[src/rtl/ship_placer_pkg.sv]
// Shared definitions for the ship placer: cell codes, grid size, ship lengths,
// FSM state encoding and the linear cell index helper.
package ship_placer_pkg;

  localparam int GRID_DIM = 10;

  typedef logic [1:0] cell_t;

  localparam cell_t EMPTY = 2'b00;
  localparam cell_t SHIP  = 2'b01;
  localparam cell_t MISS  = 2'b10;
  localparam cell_t HIT   = 2'b11;

  typedef enum logic [2:0] {
    S_IDLE,
    S_CLEAR,
    S_PICK,
    S_CHECK,
    S_WRITE,
    S_NEXT,
    S_DONE,
    S_FAIL
  } state_t;

  // Ship lengths by placement order; total 17 cells.
  function automatic logic [2:0] ship_len(input logic [2:0] idx);
    case (idx)
      3'd0:    return 3'd5;
      3'd1:    return 3'd4;
      3'd2:    return 3'd3;
      3'd3:    return 3'd3;
      default: return 3'd2;
    endcase
  endfunction

  // idx = row*10 + col, built from shifts.
  function automatic logic [6:0] cell_idx(input logic [3:0] row, input logic [3:0] col);
    return {row, 3'b000} + {2'b00, row, 1'b0} + {3'b000, col};
  endfunction

endpackage

[src/rtl/ship_placer_if.sv]
// Board write bus and game status between the ship placer and its host.
interface ship_placer_if;
  import ship_placer_pkg::*;

  logic       start;
  logic       wr_en;
  logic [3:0] wr_row;
  logic [3:0] wr_col;
  cell_t      wr_data;
  logic       busy;
  logic       done;
  logic       fail;
  logic [2:0] ships_placed;

  modport master (
    input  start,
    output wr_en, wr_row, wr_col, wr_data, busy, done, fail, ships_placed
  );

  modport slave (
    output start,
    input  wr_en, wr_row, wr_col, wr_data, busy, done, fail, ships_placed
  );

endinterface

[src/rtl/lfsr16.sv]
// 16-bit Fibonacci LFSR, x^16+x^14+x^13+x^11+1, free running; reset loads seed.
module lfsr16 (
  input  logic        clk,
  input  logic        reset,
  input  logic [15:0] seed,
  output logic [15:0] q
);

  logic [15:0] q_q;
  logic [15:0] q_d;

  always_comb begin
    q_d = {q_q[14:0], q_q[15] ^ q_q[13] ^ q_q[12] ^ q_q[10]};
  end

  always_ff @(posedge clk) begin
    if (reset) begin
      q_q <= seed;
    end else begin
      q_q <= q_d;
    end
  end

  assign q = q_q;

endmodule

[src/rtl/ship_placer.sv]
// Clears a 10x10 board, then places NUM_SHIPS ships at pseudo-random positions
// without overlap, mirroring occupancy in a 100-bit shadow.
module ship_placer
  import ship_placer_pkg::*;
#(
  parameter int          NUM_SHIPS    = 5,
  parameter int          MAX_ATTEMPTS = 255,
  parameter logic [15:0] LFSR_SEED    = 16'hACE1
) (
  input  logic clk,
  input  logic reset,
  ship_placer_if.master bus
);

  localparam int AW = $clog2(MAX_ATTEMPTS + 1);
  localparam logic [AW-1:0] MAX_A = AW'(MAX_ATTEMPTS);

  state_t        state_q, state_d;
  logic [3:0]    cur_row_q, cur_row_d;
  logic [3:0]    cur_col_q, cur_col_d;
  logic [3:0]    base_row_q, base_row_d;
  logic [3:0]    base_col_q, base_col_d;
  logic          horiz_q, horiz_d;
  logic [2:0]    cnt_q, cnt_d;
  logic [2:0]    ships_q, ships_d;
  logic [AW-1:0] attempts_q, attempts_d;
  logic [99:0]   occ_q, occ_d;
  logic          wr_en_q, wr_en_d;
  logic [3:0]    wr_row_q, wr_row_d;
  logic [3:0]    wr_col_q, wr_col_d;
  cell_t         wr_data_q, wr_data_d;

  logic [15:0]   lfsr;
  logic [6:0]    lfsr_unused;

  lfsr16 u_lfsr (
    .clk   (clk),
    .reset (reset),
    .seed  (LFSR_SEED),
    .q     (lfsr)
  );

  assign lfsr_unused = lfsr[15:9];

  logic [2:0]    len;
  logic [3:0]    pick_row, pick_col;
  logic          pick_h;
  logic [4:0]    pick_end;
  logic          pick_ok;
  logic [6:0]    cur_idx;
  logic          last_cell;
  logic [AW-1:0] attempts_inc;
  logic [3:0]    step_row, step_col;

  always_comb begin
    len       = ship_len(ships_q);
    pick_row  = lfsr[3:0];
    pick_col  = lfsr[7:4];
    pick_h    = lfsr[8];
    pick_end  = (pick_h ? {1'b0, pick_col} : {1'b0, pick_row}) + {2'b00, len} - 5'd1;
    pick_ok   = (pick_row <= 4'd9) && (pick_col <= 4'd9) && (pick_end <= 5'd9);
    cur_idx   = cell_idx(cur_row_q, cur_col_q);
    last_cell = (cnt_q == len - 3'd1);
    // Saturate so collisions after the budget is spent cannot wrap the counter.
    attempts_inc = (attempts_q >= MAX_A) ? attempts_q : attempts_q + 1'b1;
    step_row  = horiz_q ? cur_row_q : cur_row_q + 4'd1;
    step_col  = horiz_q ? cur_col_q + 4'd1 : cur_col_q;
  end

  always_comb begin
    state_d    = state_q;
    cur_row_d  = cur_row_q;
    cur_col_d  = cur_col_q;
    base_row_d = base_row_q;
    base_col_d = base_col_q;
    horiz_d    = horiz_q;
    cnt_d      = cnt_q;
    ships_d    = ships_q;
    attempts_d = attempts_q;
    occ_d      = occ_q;
    wr_en_d    = 1'b0;
    wr_row_d   = wr_row_q;
    wr_col_d   = wr_col_q;
    wr_data_d  = wr_data_q;

    case (state_q)
      S_IDLE, S_DONE, S_FAIL: begin
        if (bus.start) begin
          state_d    = S_CLEAR;
          ships_d    = 3'd0;
          attempts_d = '0;
          occ_d      = '0;
          cur_row_d  = 4'd0;
          cur_col_d  = 4'd0;
        end
      end

      S_CLEAR: begin
        wr_en_d   = 1'b1;
        wr_row_d  = cur_row_q;
        wr_col_d  = cur_col_q;
        wr_data_d = EMPTY;
        if (cur_col_q == 4'd9) begin
          cur_col_d = 4'd0;
          if (cur_row_q == 4'd9) begin
            state_d = S_PICK;
          end else begin
            cur_row_d = cur_row_q + 4'd1;
          end
        end else begin
          cur_col_d = cur_col_q + 4'd1;
        end
      end

      S_PICK: begin
        attempts_d = attempts_inc;
        if (pick_ok) begin
          base_row_d = pick_row;
          base_col_d = pick_col;
          cur_row_d  = pick_row;
          cur_col_d  = pick_col;
          horiz_d    = pick_h;
          cnt_d      = 3'd0;
          state_d    = S_CHECK;
        end else if (attempts_inc >= MAX_A) begin
          state_d = S_FAIL;
        end
      end

      S_CHECK: begin
        if (occ_q[cur_idx]) begin
          state_d = S_PICK;
        end else if (last_cell) begin
          cur_row_d = base_row_q;
          cur_col_d = base_col_q;
          cnt_d     = 3'd0;
          state_d   = S_WRITE;
        end else begin
          cur_row_d = step_row;
          cur_col_d = step_col;
          cnt_d     = cnt_q + 3'd1;
        end
      end

      S_WRITE: begin
        wr_en_d        = 1'b1;
        wr_row_d       = cur_row_q;
        wr_col_d       = cur_col_q;
        wr_data_d      = SHIP;
        occ_d[cur_idx] = 1'b1;
        if (last_cell) begin
          state_d = S_NEXT;
        end else begin
          cur_row_d = step_row;
          cur_col_d = step_col;
          cnt_d     = cnt_q + 3'd1;
        end
      end

      S_NEXT: begin
        ships_d = ships_q + 3'd1;
        state_d = (ships_q + 3'd1 == 3'(NUM_SHIPS)) ? S_DONE : S_PICK;
      end

      default: state_d = S_IDLE;
    endcase
  end

  always_ff @(posedge clk) begin
    if (reset) begin
      state_q    <= S_IDLE;
      cur_row_q  <= 4'd0;
      cur_col_q  <= 4'd0;
      base_row_q <= 4'd0;
      base_col_q <= 4'd0;
      horiz_q    <= 1'b0;
      cnt_q      <= 3'd0;
      ships_q    <= 3'd0;
      attempts_q <= '0;
      occ_q      <= '0;
      wr_en_q    <= 1'b0;
      wr_row_q   <= 4'd0;
      wr_col_q   <= 4'd0;
      wr_data_q  <= EMPTY;
    end else begin
      state_q    <= state_d;
      cur_row_q  <= cur_row_d;
      cur_col_q  <= cur_col_d;
      base_row_q <= base_row_d;
      base_col_q <= base_col_d;
      horiz_q    <= horiz_d;
      cnt_q      <= cnt_d;
      ships_q    <= ships_d;
      attempts_q <= attempts_d;
      occ_q      <= occ_d;
      wr_en_q    <= wr_en_d;
      wr_row_q   <= wr_row_d;
      wr_col_q   <= wr_col_d;
      wr_data_q  <= wr_data_d;
    end
  end

  assign bus.wr_en        = wr_en_q;
  assign bus.wr_row       = wr_row_q;
  assign bus.wr_col       = wr_col_q;
  assign bus.wr_data      = wr_data_q;
  assign bus.busy         = (state_q != S_IDLE) && (state_q != S_DONE) && (state_q != S_FAIL);
  assign bus.done         = (state_q == S_DONE);
  assign bus.fail         = (state_q == S_FAIL);
  assign bus.ships_placed = ships_q;

endmodule

[src/flat_wrapper.sv]
// flat-port wrapper written by rule: the top's interface ports become plain ports
module ship_placer_flat import ship_placer_pkg::*;
#(
  parameter int          NUM_SHIPS    = 5,
  parameter int          MAX_ATTEMPTS = 255,
  parameter logic [15:0] LFSR_SEED    = 16'hACE1
)
  (clk, reset, bus_start, bus_wr_en, bus_wr_row, bus_wr_col, bus_wr_data, bus_busy, bus_done, bus_fail, bus_ships_placed);
  ship_placer_if bus_i ();
  input  logic clk;
  input  logic reset;
  input wire logic [$bits(bus_i.start)-1:0] bus_start;
  output wire logic [$bits(bus_i.wr_en)-1:0] bus_wr_en;
  output wire logic [$bits(bus_i.wr_row)-1:0] bus_wr_row;
  output wire logic [$bits(bus_i.wr_col)-1:0] bus_wr_col;
  output wire logic [$bits(bus_i.wr_data)-1:0] bus_wr_data;
  output wire logic [$bits(bus_i.busy)-1:0] bus_busy;
  output wire logic [$bits(bus_i.done)-1:0] bus_done;
  output wire logic [$bits(bus_i.fail)-1:0] bus_fail;
  output wire logic [$bits(bus_i.ships_placed)-1:0] bus_ships_placed;
  assign bus_i.start = bus_start;
  assign bus_wr_en = bus_i.wr_en;
  assign bus_wr_row = bus_i.wr_row;
  assign bus_wr_col = bus_i.wr_col;
  assign bus_wr_data = bus_i.wr_data;
  assign bus_busy = bus_i.busy;
  assign bus_done = bus_i.done;
  assign bus_fail = bus_i.fail;
  assign bus_ships_placed = bus_i.ships_placed;
  ship_placer #(.NUM_SHIPS(NUM_SHIPS), .MAX_ATTEMPTS(MAX_ATTEMPTS), .LFSR_SEED(LFSR_SEED)) u_core (.clk(clk), .reset(reset), .bus(bus_i));
endmodule
[config.mk]
export PLATFORM = ihp-sg13g2
export DESIGN_NAME = ship_placer_flat
export DESIGN_NICKNAME = d
export VERILOG_FILES = /design/src/rtl/ship_placer_pkg.sv /design/src/rtl/ship_placer_if.sv /design/src/rtl/lfsr16.sv /design/src/rtl/ship_placer.sv /design/src/flat_wrapper.sv
export SDC_FILE = /design/constraint.sdc
export NUM_CORES = 1
export LEC_CHECK = 0
export CORE_MARGIN = 24
export CORE_UTILIZATION = 65
export DETAILED_ROUTE_END_ITERATION = 10
export DONT_BUFFER_PORTS = 1
export GPL_TIMING_DRIVEN = 0
export PLACE_DENSITY = 0.86
export SLEW_MARGIN = 20
export SYNTH_ARGS = -nofsm -noshare
export SYNTH_HDL_FRONTEND = slang
export SYNTH_SLANG_ARGS = --single-unit
[constraint.sdc]
create_clock -name clk -period 3.4 [get_ports clk]
set_input_delay 0.68 -clock clk [delete_from_list [all_inputs] [get_ports clk]]
set_output_delay 0.68 -clock clk [all_outputs]
set_load 0.02 [all_outputs]
# Word-level counts from Yosys, hierarchy flattened
# Index checks and enable logic that the tools add are counted.
dict set report totals {
  reg_bits 161
  inputBits 3
  output_inout_bits 17
}
dict set report op_classes {
  add_sub_neg 10
  magnitude_cmp 7
  eq_ne 26
  muxes 46
  bitwise 4
  n_reduce_logical 25
}
# cell count
set op_table {}
lappend op_table {{case mux 100 bit (2 select lines)} 1}
lappend op_table {{two-way mux 100 bit} 1}
lappend op_table {{bitwise OR 100 bit} 1}
lappend op_table {{two-way mux 4 bit} 15}
lappend op_table {{two-way mux 3 bit} 14}
lappend op_table {{case mux 4 bit (5 select lines)} 2}
lappend op_table {{case mux 3 bit (3 select lines)} 2}
lappend op_table {{case mux 3 bit (6 select lines)} 1}
lappend op_table {{>= comparator 8 bit, second input constant} 2}
lappend op_table {{two-way mux 8 bit} 2}
lappend op_table {{case mux 8 bit (2 select lines)} 1}
lappend op_table {{equality test 3 bit, second input constant} 5}
lappend op_table {{equality test 3 x 2 -> 1 bit, second input constant} 4}
lappend op_table {{adder 4 x 1 -> 4 bit, second input constant} 2}
lappend op_table {{adder 8 x 1 -> 8 bit, second input constant} 1}
lappend op_table {{equality test 4 bit, second input constant} 2}
lappend op_table {{less-or-equal comparator 4 bit, second input constant} 2}
lappend op_table {{less-than comparator 7 x 8 -> 1 bit, second input constant} 1}
lappend op_table {{inequality test 2 x 1 -> 1 bit, second input constant} 4}
lappend op_table {{inequality test 2 bit, second input constant} 4}
lappend op_table {{AND reduction 2 bit} 4}
lappend op_table {{nonzero test 2 bit} 4}
lappend op_table {{adder 7 x 4 -> 7 bit} 1}
lappend op_table {{adder 7 x 5 -> 7 bit} 1}
lappend op_table {{other kinds (26)} 41}

# Depth between registers and ports, before layout
# Gate-level depths: netlist (run 1).
dict set report depth {
  ltp_word 9
  ltp_mapped 15
  depth_no_buf 10
}

# Hierarchy
# A second synthesis (run 1) with hierarchy kept.
dict set report unflattened {
  hier_cells 1024
  hier_area_um2 16417.4
}
# mod n_inst cells_per_inst area_each_um2 seq_area_each_um2
set modules_own_cells {}
lappend modules_own_cells {ship_placer 1 985 15190.9 7054.4}
lappend modules_own_cells {lfsr16 1 39 1226.5 783.8}

# Worst setup path after synthesis (run 1)
# No wires, ideal clock.
dict set report synth_path {
  path_type {register -> register}
  startpoint {reg u_core.cur_row_q[1]}
  endpoint {reg u_core.cur_col_q[0]}
  setup_time_ns 0.139
  t_arrival_ns 1.747
  required_time_ns 3.261
  setup_slack_ns 1.514
  stages_incl_launch_ff 15
  n_path_buf 4
  synth_period_minus_slack_ns 1.886
  path_cell_list {dfrbpq_1 -> buf_16 -> xor2_1 -> mux2_1 -> buf_2 -> nand3_1 -> and4_1 -> a21o_1 -> nand3_1 -> a221oi_1 -> buf_4 -> a21o_2 -> buf_8 -> nand3_1 -> a221oi_1}
}
dict set report synth_via {
  elab_chain_cells 6
}
# element line
set synth_lines {}
lappend synth_lines {{from (decl)} ship_placer.sv:19} ;# logic [3:0] cur_row_q, cur_row_d;
lappend synth_lines {{from (signal assigned)} ship_placer.sv:187} ;# cur_row_q <= cur_row_d;
lappend synth_lines {{adder 7 x 5 -> 7 bit} ship_placer_pkg.sv:38} ;# return {row, 3'b000} + {2'b00, row, 1'b0} + {3'b000, col};
lappend synth_lines {{adder 7 x 4 -> 7 bit} ship_placer_pkg.sv:38}
lappend synth_lines {{binary-select mux 1 bit (select 7 bit)} ship_placer.sv:131} ;# if (occ_q[cur_idx]) begin
lappend synth_lines {{two-way mux 1 bit (not written as such)} ship_placer.sv:131}
lappend synth_lines {{inequality test 2 bit (no source line)} -}
lappend synth_lines {{AND reduction 5 bit (no source line)} -}
lappend synth_lines {{to (signal assigned)} ship_placer.sv:188} ;# cur_col_q <= cur_col_d;
lappend synth_lines {{to (decl)} ship_placer.sv:20} ;# logic [3:0] cur_col_q, cur_col_d;
# Every way passes these cells. The select of a mux whose other input is x is not followed.
# A chain may end at the register's enable or synchronous reset.

# Worst setup path after layout (run 1)
dict set report layout_path {
  startpoint {reg u_core.cur_col_q[0]}
  endpoint {reg u_core.cur_col_q[0]}
}
dict set report layout_via {
  elab_chain_cells 5
}
# element line
set layout_lines {}
lappend layout_lines {{adder 7 x 4 -> 7 bit / adder 4 x 1 -> 4 bit (equally long branches)} {ship_placer_pkg.sv:38, ship_placer.sv:67, ship_placer.sv:111}}
lappend layout_lines {{binary-select mux 1 bit (select 7 bit) / two-way mux 4 bit (equally long branches)} {ship_placer.sv:131, ship_placer.sv:67}}
lappend layout_lines {{two-way mux 1 bit (not written as such) / two-way mux 4 bit (equally long branches)} {ship_placer.sv:131, ship_placer.sv:133}}
lappend layout_lines {{inequality test 2 bit (no source line) / two-way mux 4 bit (equally long branches)} -}
lappend layout_lines {{AND reduction 5 bit (no source line) / case mux 4 bit (5 select lines) (equally long branches)} -}
# Parallel ways exist; a longest one is shown, timed or not. The select of a mux whose other input is x is not followed.

==> impl_results.md, run 1 <==
* Area grow syn2layout at 18.7%
* Post-cts sizing count at 0
* Hold Fails Final Rpt at 0
* Post-DP HPWL at 27.1 mm
* Final period demand of the worst path at 3.03 ns
* Final setup vio count at 0
* Flop pwr share at 42.5%
* Die Y at 208 um
* Slowest CP cell: buf_1
* Switching Power at 1.64 mW
* Maximum buffer depth of the clock tree at 3
* Worst VDD drop at 8.54 mV
* Most used cell, CP: buf_1
* Pin count of the biggest net entering global routing at 17
* Violated checks: fanout limit
* DR pass1 iterations at 7
* Crit path largest cell delay at 0.32 ns
* GR Overflow Total at 0
* Place WS at 0.434 ns
* WP data arrival at 3.25 ns
* Worst hold path class: flop to flop
* Post-route DRC violation count at 0
* CTS root buffer: buf_8
* Setup crit end kind: flop
* CP Max Fanout at 8
* IO Pins at 20
* Most frequent cells in the layout: dfrbpq_1, tiehi, a21oi_1, nor2_1, buf_1
* Avg Inst Size Synth at 15.8 um2
* Crit share post-route at 89.0%
* RD Place Congestion at 0.523
* DP Cell Count at 1279
* Row count at 41
* Family with the most delay on the worst path: buffers and inverters
* Hold Buf Count CTS at 0
* Register bit total from synthesis at 160
* Distinct cells, synth at 40
* Post-Route Utilization at 80.0%
* Number of CTS-inserted buffers at 49
* Worst-skew pair later-pin latency at 0.37 ns
* Final Worst Setup Slack at 0.373 ns
* Clock sink count at 160
* Tap Cells at 0
* Detail Route Antenna Nets at 0
* Switching part of the total at 25.9%
* Initial antenna violation count at 0
* Sequential fraction of the synthesis area at 46.9%
* Outcome: finished, violations left
* Via count at 8600
* Clk_skew at 0.00814 ns
* Relative slew slack at 82.9%
* Finished Layout Cells at 1328
* Port bufs at 0
* Synth warn at 1
* Crit Path Category: flop to flop
* First-pass GRT wire length at 57.7 mm
* Comb pwr share at 25.4%
* Setup TNS at 0 ns
* Slew @ Worst Pin at 0.429 ns
* Ys flop type: dfrbpq_1
* Number of vias per cell at 6.48
* Initial Util at 67.4%
* Critical Path RT at 3.62 ns
* Cell area after synthesis at 16700 um2
* Core area at 24800 um2
* CTS clk-pin slew, worst paths at 0.02 ns
* Vias in the first global route at 8449
* RSZ-0062 raised after global routing: no
* Post CTS Setup Buffer Count at 0
* Mapped Cells at 1056
* Share of layout cells above drive strength 1 at 7.61%
* Startpoint type of the worst setup path: flop
* Number of DRC markers in iteration 0 at 818
* Max cap viols at 0
* H-Tree Depth at 5
* CTS tree: done
* Clock share of power at 32.1%
* Die X-Extent at 208 um
* Antenna cells at 0
* Hold WS at 0.269 ns
* PwrDens at 319 nW/um2
* Critical-path cell list: buf_2 > buf_4 > buf_1 > buf_2 > buf_1 > or3_1 > and4_1 > a21o_1 > nand3_1 > a221oi_1 > buf_4 > a21o_2 > buf_8 > buf_1 > nand3_1 > a221oi_1
* Int Pwr at 4.69 mW
* Max-fanout violation count at 1
* Die area at 43400 um2
* Gr usage total at 11.5%
* Max Freq at 330 MHz
* Bufs and invs on worst path at 8
* Leakage Power at 442 nW
* Max-slew violations at 0
* DRT Wirelength at 36.6 mm
* Mean routed wirelength per cell at 27.5 um
* Final #Nets at 1333
flip-flops by register name (all words and copies together), names as in the netlist:
| name | count |
|---|---|
| u_core.state_q | 3 |
| u_core.bus.wr_row | 4 |
| u_core.bus.wr_en | 1 |
| u_core.base_col_q | 4 |
| u_core.bus.ships_placed | 3 |
| u_core.occ_q | 100 |
| u_core.bus.wr_col | 4 |
| u_core.attempts_q | 8 |
| u_core.cur_row_q | 4 |
| u_core.horiz_q | 1 |
| u_core.base_row_q | 4 |
| u_core.u_lfsr.q | 16 |
| u_core.cnt_q | 3 |
| u_core.bus.wr_data | 1 |
| u_core.cur_col_q | 4 |
cells in the mapped netlist, types with 13 or more instances:
| cell | count | area [um2] |
|---|---|---|
| and2_1 | 33 | 299 |
| dfrbpq_1 | 160 | 7840 |
| a22oi_1 | 37 | 401 |
| a21o_1 | 18 | 229 |
| nand2_1 | 79 | 573 |
| a21oi_1 | 159 | 1440 |
| inv_1 | 18 | 98.0 |
| nor2_1 | 146 | 1060 |
| nand2b_1 | 38 | 345 |
| buf_4 | 13 | 189 |
| nor2b_1 | 36 | 327 |
| o21ai_1 | 50 | 454 |
| nor3_1 | 19 | 172 |
| mux2_1 | 30 | 544 |
| a221oi_1 | 17 | 247 |
| buf_2 | 15 | 136 |
| buf_1 | 62 | 450 |
| nand3_1 | 32 | 290 |
final timing paths:
| path | from | end | slack, ns | cells past startpoint |
|---|---|---|---|---|
| max | u_core.cur_col_q[0] | u_core.cur_col_q[0] | 0.37 | 16 |
| min | u_core.u_lfsr.q[11] | u_core.u_lfsr.q[12] | 0.27 | 1 |
| max reg2reg | u_core.cur_col_q[0] | u_core.cur_col_q[0] | 0.37 | 16 |
| min reg2reg | u_core.u_lfsr.q[11] | u_core.u_lfsr.q[12] | 0.27 | 1 |
power by group through the flow:
stage | clock (mW) | combinational, mW | sequential (mW)
4_1_cts | 2.03 | 1.56 | 2.69
6_report | 2.03 | 1.61 | 2.69
3_5_place_dp | 0 | 1.55 | 2.72
5_1_grt | 2.11 | 1.72 | 2.70
2_1_floorplan | 0 | 1.10 | 2.71
3_3_place_gp | 0 | 1.43 | 2.71
worst register-to-register path, stage delays in order, from the launching register on:
cell	delay, ns
dfrbpq_1	0.17
buf_2	0.13
buf_4	0.13
buf_1	0.21
buf_2	0.20
buf_1	0.32
or3_1	0.20
and4_1	0.16
a21o_1	0.14
nand3_1	0.11
a221oi_1	0.28
buf_4	0.20
a21o_2	0.14
buf_8	0.08
buf_1	0.15
nand3_1	0.10
a221oi_1	0.15
metal layers:
layer | vias to the layer above | global-route usage, % | routed length (um) | part of all wire, %
Metal5 | - | 0.122 | 395 | 1.1
Metal4 | 49 | 0.997 | 2790 | 7.6
Metal3 | 491 | 18.7 | 16400 | 45
Metal2 | 3891 | 27.3 | 17000 | 47
Metal1 | 4169 | - | - | -
logic make-up after synthesis:
kind of cell,share of synthesized area [%]
AOI/OAI and AO/OA,16.8
xor gates and xnor gates,0.956
buffers and inverters,7.63
DFF,46.9
muxes,5.31
other,0.0869
and+or+nand+nor,22.3
final cells by class:
cell class	count	area, um2
inverter	19	105
clock buffer	49	1500
fill	980	4950
tie	161	1170
sequential	160	7840
timing repair buffer	64	464
multi-input combinational	772	7580
buffer	103	1170
metrics by stage:
step           instance area, um2  total power, mW
2_1_floorplan               17900             3.81
3_3_place_gp                17900             4.15
3_5_place_dp                18300             4.26
4_1_cts                     19800             6.28
5_1_grt                     19800             6.53
6_report                    19800             6.33
Note: power is estimated with default switching activity, not from simulation.
==> inputs of run 2 (changes only) <==
--- a/config.mk
+++ b/config.mk
@@ -6,11 +6,12 @@
 export NUM_CORES = 1
 export LEC_CHECK = 0
 export CORE_MARGIN = 24
-export CORE_UTILIZATION = 65
+export CORE_UTILIZATION = 35
 export DETAILED_ROUTE_END_ITERATION = 10
 export DONT_BUFFER_PORTS = 1
 export GPL_TIMING_DRIVEN = 0
-export PLACE_DENSITY = 0.86
+export PLACE_DENSITY = 0.52
+export SKIP_LAST_GASP = 1
 export SLEW_MARGIN = 20
 export SYNTH_ARGS = -nofsm -noshare
 export SYNTH_HDL_FRONTEND = slang
==> impl_results.md, run 2 (same netlist as run 1, synthesis figures left out) <==
* Bufs and invs on worst path at 10
* Hold Fails Final Rpt at 0
* Clk_skew at 0.00901 ns
* Relative slew slack at 81.5%
* Design area at 19800 um2
* Wl on Metal2 at 19.0 mm
* GR Overflow Total at 0
* Port bufs at 0
* First-pass GRT wire length at 59.3 mm
* Worst VDD drop at 13.8 mV
* Worst hold path class: flop to flop
* Die area at 71000 um2
* Crit Path Category: flop to flop
* Setup crit end kind: flop
* Placed Area at 18300 um2
* DRT Wirelength at 38.7 mm
* Tap Cells at 0
* Outcome: finished, violations left
* Number of DRC markers in iteration 0 at 413
* Metal3 Wirelength at 18.7 mm
* Most used cell, CP: buf_1
* Mean routed wirelength per cell at 29.1 um
* Largest Register: u_core.occ_q
* Number of fill cells at 2929
* Slew @ Worst Pin at 0.463 ns
* Family with the most delay on the worst path: buffers and inverters
* WP data arrival at 3.35 ns
* RSZ-0062 raised after global routing: no
* Max Freq at 320 MHz
* Final period demand of the worst path at 3.12 ns
* DR pass1 iterations at 4
* CTS root buffer: buf_8
* Max cap viols at 0
* Maximum buffer depth of the clock tree at 3
* Max-slew violations at 0
* Via count at 8000
* Antenna cells at 0
* Hold Buf Count CTS at 0
* Post-DP HPWL at 29.5 mm
* Max FFs per register at 100
* Hold WS at 0.264 ns
* Multi-input logic area at 7580 um2
* Number of vias per cell at 6.02
* Vias in the first global route at 8313
* Final setup vio count at 0
* Pin count of the biggest net entering global routing at 17
* Area grow syn2layout at 18.7%
* Metal4 wire len at 992 um
* RD Place Congestion at 0.462
* H-Tree Depth at 5
* Initial Util at 35.5%
* Place WS at 0.304 ns
* PwrDens at 321 nW/um2
* Violated checks: fanout limit
* Post CTS Setup Buffer Count at 0
* Crit share post-route at 91.9%
* Detail Route Antenna Nets at 0
* Clock sink count at 160
* Slowest CP cell: buf_1
* Die Y at 266 um
* FF/Latch Area at 7840 um2
* Critical-path cell list: buf_2 > buf_4 > buf_1 > buf_2 > buf_1 > buf_1 > buf_1 > a221oi_1 > o21ai_1 > a22oi_1 > a21o_1 > buf_4 > a21o_2 > buf_8 > buf_1 > a22oi_1 > a21oi_1
* Die X-Extent at 266 um
* Setup TNS at 0 ns
* Final Worst Setup Slack at 0.277 ns
* Share of layout cells above drive strength 1 at 7.61%
* Row count at 57
* Post-route DRC violation count at 0
* CP Max Fanout at 8
* Leakage Power at 1790 nW
* Initial antenna violation count at 0
* Gr usage total at 7.21%
* Startpoint type of the worst setup path: flop
* Worst-skew pair later-pin latency at 0.38 ns
* CTS tree: done
* Most frequent cells in the layout: dfrbpq_1, tiehi, a21oi_1, nor2_1, buf_1
* Number of CTS-inserted buffers at 49
* Final #Nets at 1333
* IO Pins at 20
* Post-cts sizing count at 0
* Max-fanout violation count at 1
* CTS clk-pin slew, worst paths at 0.03 ns
* Critical Path RT at 3.63 ns
* Crit path largest cell delay at 0.28 ns
* Core area at 47100 um2
-- run 2: final cells by class --
cell class / instances / area share, %
inverters: 19 / 0.531
tie cells: 161 / 5.89
flip-flops and latches: 160 / 39.5
clock buffers: 49 / 7.59
plain buffers: 103 / 5.89
multi-input cells: 772 / 38.2
repair buffers: 64 / 2.34
-- run 2: path summary, 6_finish.rpt --
kind                       startpoint                  end  slack [ns]  cells past startpoint
setup / recovery  u_core.cur_col_q[0]  u_core.cur_col_q[1]        0.28                     17
hold / removal    u_core.u_lfsr.q[11]  u_core.u_lfsr.q[12]        0.26                      1
setup reg to reg  u_core.cur_col_q[0]  u_core.cur_col_q[1]        0.28                     17
hold reg to reg   u_core.u_lfsr.q[11]  u_core.u_lfsr.q[12]        0.26                      1
-- run 2: power breakdown --
part           total (mW)  switching (mW)  internal, mW
sequential           2.69          0.0403          2.65
combinational        1.63           0.983         0.643
clock                2.05           0.656          1.40
total                6.37            1.68          4.69
-- run 2: stage by stage --
stage / power (mW) / std cells / util [%]
6_report: 6.37 / 1328 / 42.1
5_1_grt: 6.64 / 1328 / 42.1
4_1_cts: 6.39 / 1328 / 42.1
3_5_place_dp: 4.33 / 1279 / 38.9
3_3_place_gp: 4.24 / 1215 / 37.9
2_1_floorplan: 3.81 / 1215 / -
-- run 2: metal layers --
layer	track usage, %	vias up	share of wire, %
Metal1	-	4159	-
Metal5	0	-	0.080
Metal2	16.5	3690	49
Metal3	12.6	148	48
Metal4	0.126	3	2.6
==> inputs of run 3 (changes only) <==
--- a/config.mk
+++ b/config.mk
@@ -5,12 +5,15 @@
 export SDC_FILE = /design/constraint.sdc
 export NUM_CORES = 1
 export LEC_CHECK = 0
+export BUFFER_PORTS_ARGS = -buffer_cell sg13g2_buf_4
+export CELL_PAD_IN_SITES_DETAIL_PLACEMENT = 1
+export CELL_PAD_IN_SITES_GLOBAL_PLACEMENT = 1
 export CORE_MARGIN = 24
 export CORE_UTILIZATION = 35
 export DETAILED_ROUTE_END_ITERATION = 10
-export DONT_BUFFER_PORTS = 1
 export GPL_TIMING_DRIVEN = 0
-export PLACE_DENSITY = 0.52
+export PLACE_DENSITY = 0.62
+export RECOVER_POWER = 25
 export SKIP_LAST_GASP = 1
 export SLEW_MARGIN = 20
 export SYNTH_ARGS = -nofsm -noshare
==> impl_results.md, run 3 (same netlist as run 1, synthesis figures left out) <==
* Post-DP HPWL at 31.9 mm
* WP data arrival at 3.24 ns
* Crit share post-route at 88.5%
* Port bufs at 16
* CP Max Fanout at 8
* Hold WS at 0.256 ns
* Placed Area at 18600 um2
* Slew @ Worst Pin at 0.460 ns
* Antenna cells at 0
* Number of CTS-inserted buffers at 49
* Number of fill cells at 3294
* Number of vias per cell at 6.01
* CTS clk-pin slew, worst paths at 0.03 ns
* CTS tree: done
* RSZ-0062 raised after global routing: no
* Die X-Extent at 266 um
* Clk_skew at 0.0157 ns
* Crit Path Category: flop to flop
* Via count at 8071
* First-pass GRT wire length at 62.9 mm
* Hold Buf Count CTS at 0
* Worst hold path class: flop to flop
* CTS root buffer: buf_8
* Share of layout cells above drive strength 1 at 7.59%
* Setup TNS at 0 ns
* Final #Nets at 1349
* Most frequent cells in the layout: dfrbpq_1, tiehi, a21oi_1, nor2_1, buf_1
* Largest Register: u_core.occ_q
* Max cap viols at 0
* IO Pins at 20
* Max FFs per register at 100
* Post CTS Setup Buffer Count at 0
* Startpoint type of the worst setup path: flop
* H-Tree Depth at 5
* Core area at 47100 um2
* Max-slew violations at 0
* Violated checks: fanout limit
* Post-Route Utilization at 42.3%
* RD Place Congestion at 0.448
* Die Y at 266 um
* Critical path launch point: u_core.cur_col_q[0]
* Tap Cells at 0
* Vias in the first global route at 8569
* Worst r2r src: u_core.cur_col_q[0]
* Outcome: finished, violations left
* GR Overflow Total at 0
* Mean routed wirelength per cell at 30.8 um
* Max-fanout violation count at 1
* Die area at 71000 um2
* Initial antenna violation count at 0
* Row count at 57
* Initial Util at 35.5%
* Post-route DRC violation count at 0
* Max Freq at 332 MHz
* DRT Wirelength at 41.4 mm
* Leakage Power at 1680 nW
* Maximum buffer depth of the clock tree at 3
* PwrDens at 322 nW/um2
* Worst-skew pair later-pin latency at 0.38 ns
* Setup crit end kind: flop
* Detail Route Antenna Nets at 0
* Hold_sp: u_core.u_lfsr.q[11]
* Post-cts sizing count at 0
* Pin count of the biggest net entering global routing at 17
* Final period demand of the worst path at 3.01 ns
* Worst VDD drop at 6.50 mV
* Final setup vio count at 0
* Clock sink count at 160
* Gr usage total at 7.67%
* Design area at 19900 um2
* Final Worst Setup Slack at 0.392 ns
* Hold Fails Final Rpt at 0
* Relative slew slack at 81.6%
* Number of DRC markers in iteration 0 at 420
* Place WS at 0.323 ns
* Area grow syn2layout at 19.2%
* Critical Path RT at 3.63 ns
* DR pass1 iterations at 4
[run 3: changes by cell type in the layout (fill, tap and decap cells not counted)]
| cell | before | now |
|---|---|---|
| buf_4 | 13 | 16 |
| buf_8 | 42 | 41 |
| buf_1 | 126 | 140 |
| buf_16 | 20 | 19 |
| dlygate4sd3_1 | 0 | 1 |
[run 3: per-layer routing]
layer,up-vias,wire [um],GRT usage (%)
Metal5,-,28,0
Metal2,3765,20700,17.6
Metal3,100,20100,13.4
Metal4,4,557,0.0478
Metal1,4202,-,-
[run 3: critical path, stage by stage (launching register included)]
cell and delay, ns:
dfrbpq_1 0.17, buf_2 0.14, buf_4 0.14, buf_1 0.24, buf_2 0.19, buf_1 0.29
mux2_1 0.25, nand2_1 0.05, nand3_1 0.08, o21ai_1 0.11, nand2_1 0.08, a221oi_1 0.29
buf_4 0.21, a21o_2 0.14, buf_8 0.08, buf_1 0.17, nand2_1 0.11, o21ai_1 0.14
[run 3: final cells by class]
| class | instances | area (um2) | share of cell area, % |
|---|---|---|---|
| tie | 161 | 1170 | 5.87 |
| inverter | 19 | 105 | 0.528 |
| clock buffer | 49 | 1500 | 7.55 |
| multi-input combinational | 772 | 7580 | 38.0 |
| timing repair buffer | 80 | 602 | 3.02 |
| buffer | 103 | 1120 | 5.64 |
| sequential | 160 | 7840 | 39.4 |
[run 3: metrics by stage]
stage          total power, mW  cells
2_1_floorplan             3.81   1215
3_3_place_gp              4.30   1231
3_5_place_dp              4.39   1295
4_1_cts                   6.47   1344
5_1_grt                   6.70   1344
6_report                  6.42   1344
[run 3: power by group]
part	internal (mW)	total, mW	switching [mW]
Sequential	2.65	2.68	0.0284
Combinational	0.647	1.68	1.03
Clock	1.40	2.06	0.660
Total	4.70	6.42	1.72
[run 3: path summary, 6_finish.rpt]
path / slack, ns / cells after the start / end
hold reg to reg: 0.26 / 1 / u_core.u_lfsr.q[12]
setup reg to reg: 0.39 / 17 / u_core.cur_col_q[3]
hold / removal: 0.26 / 1 / u_core.u_lfsr.q[12]
setup / recovery: 0.39 / 17 / u_core.cur_col_q[3]
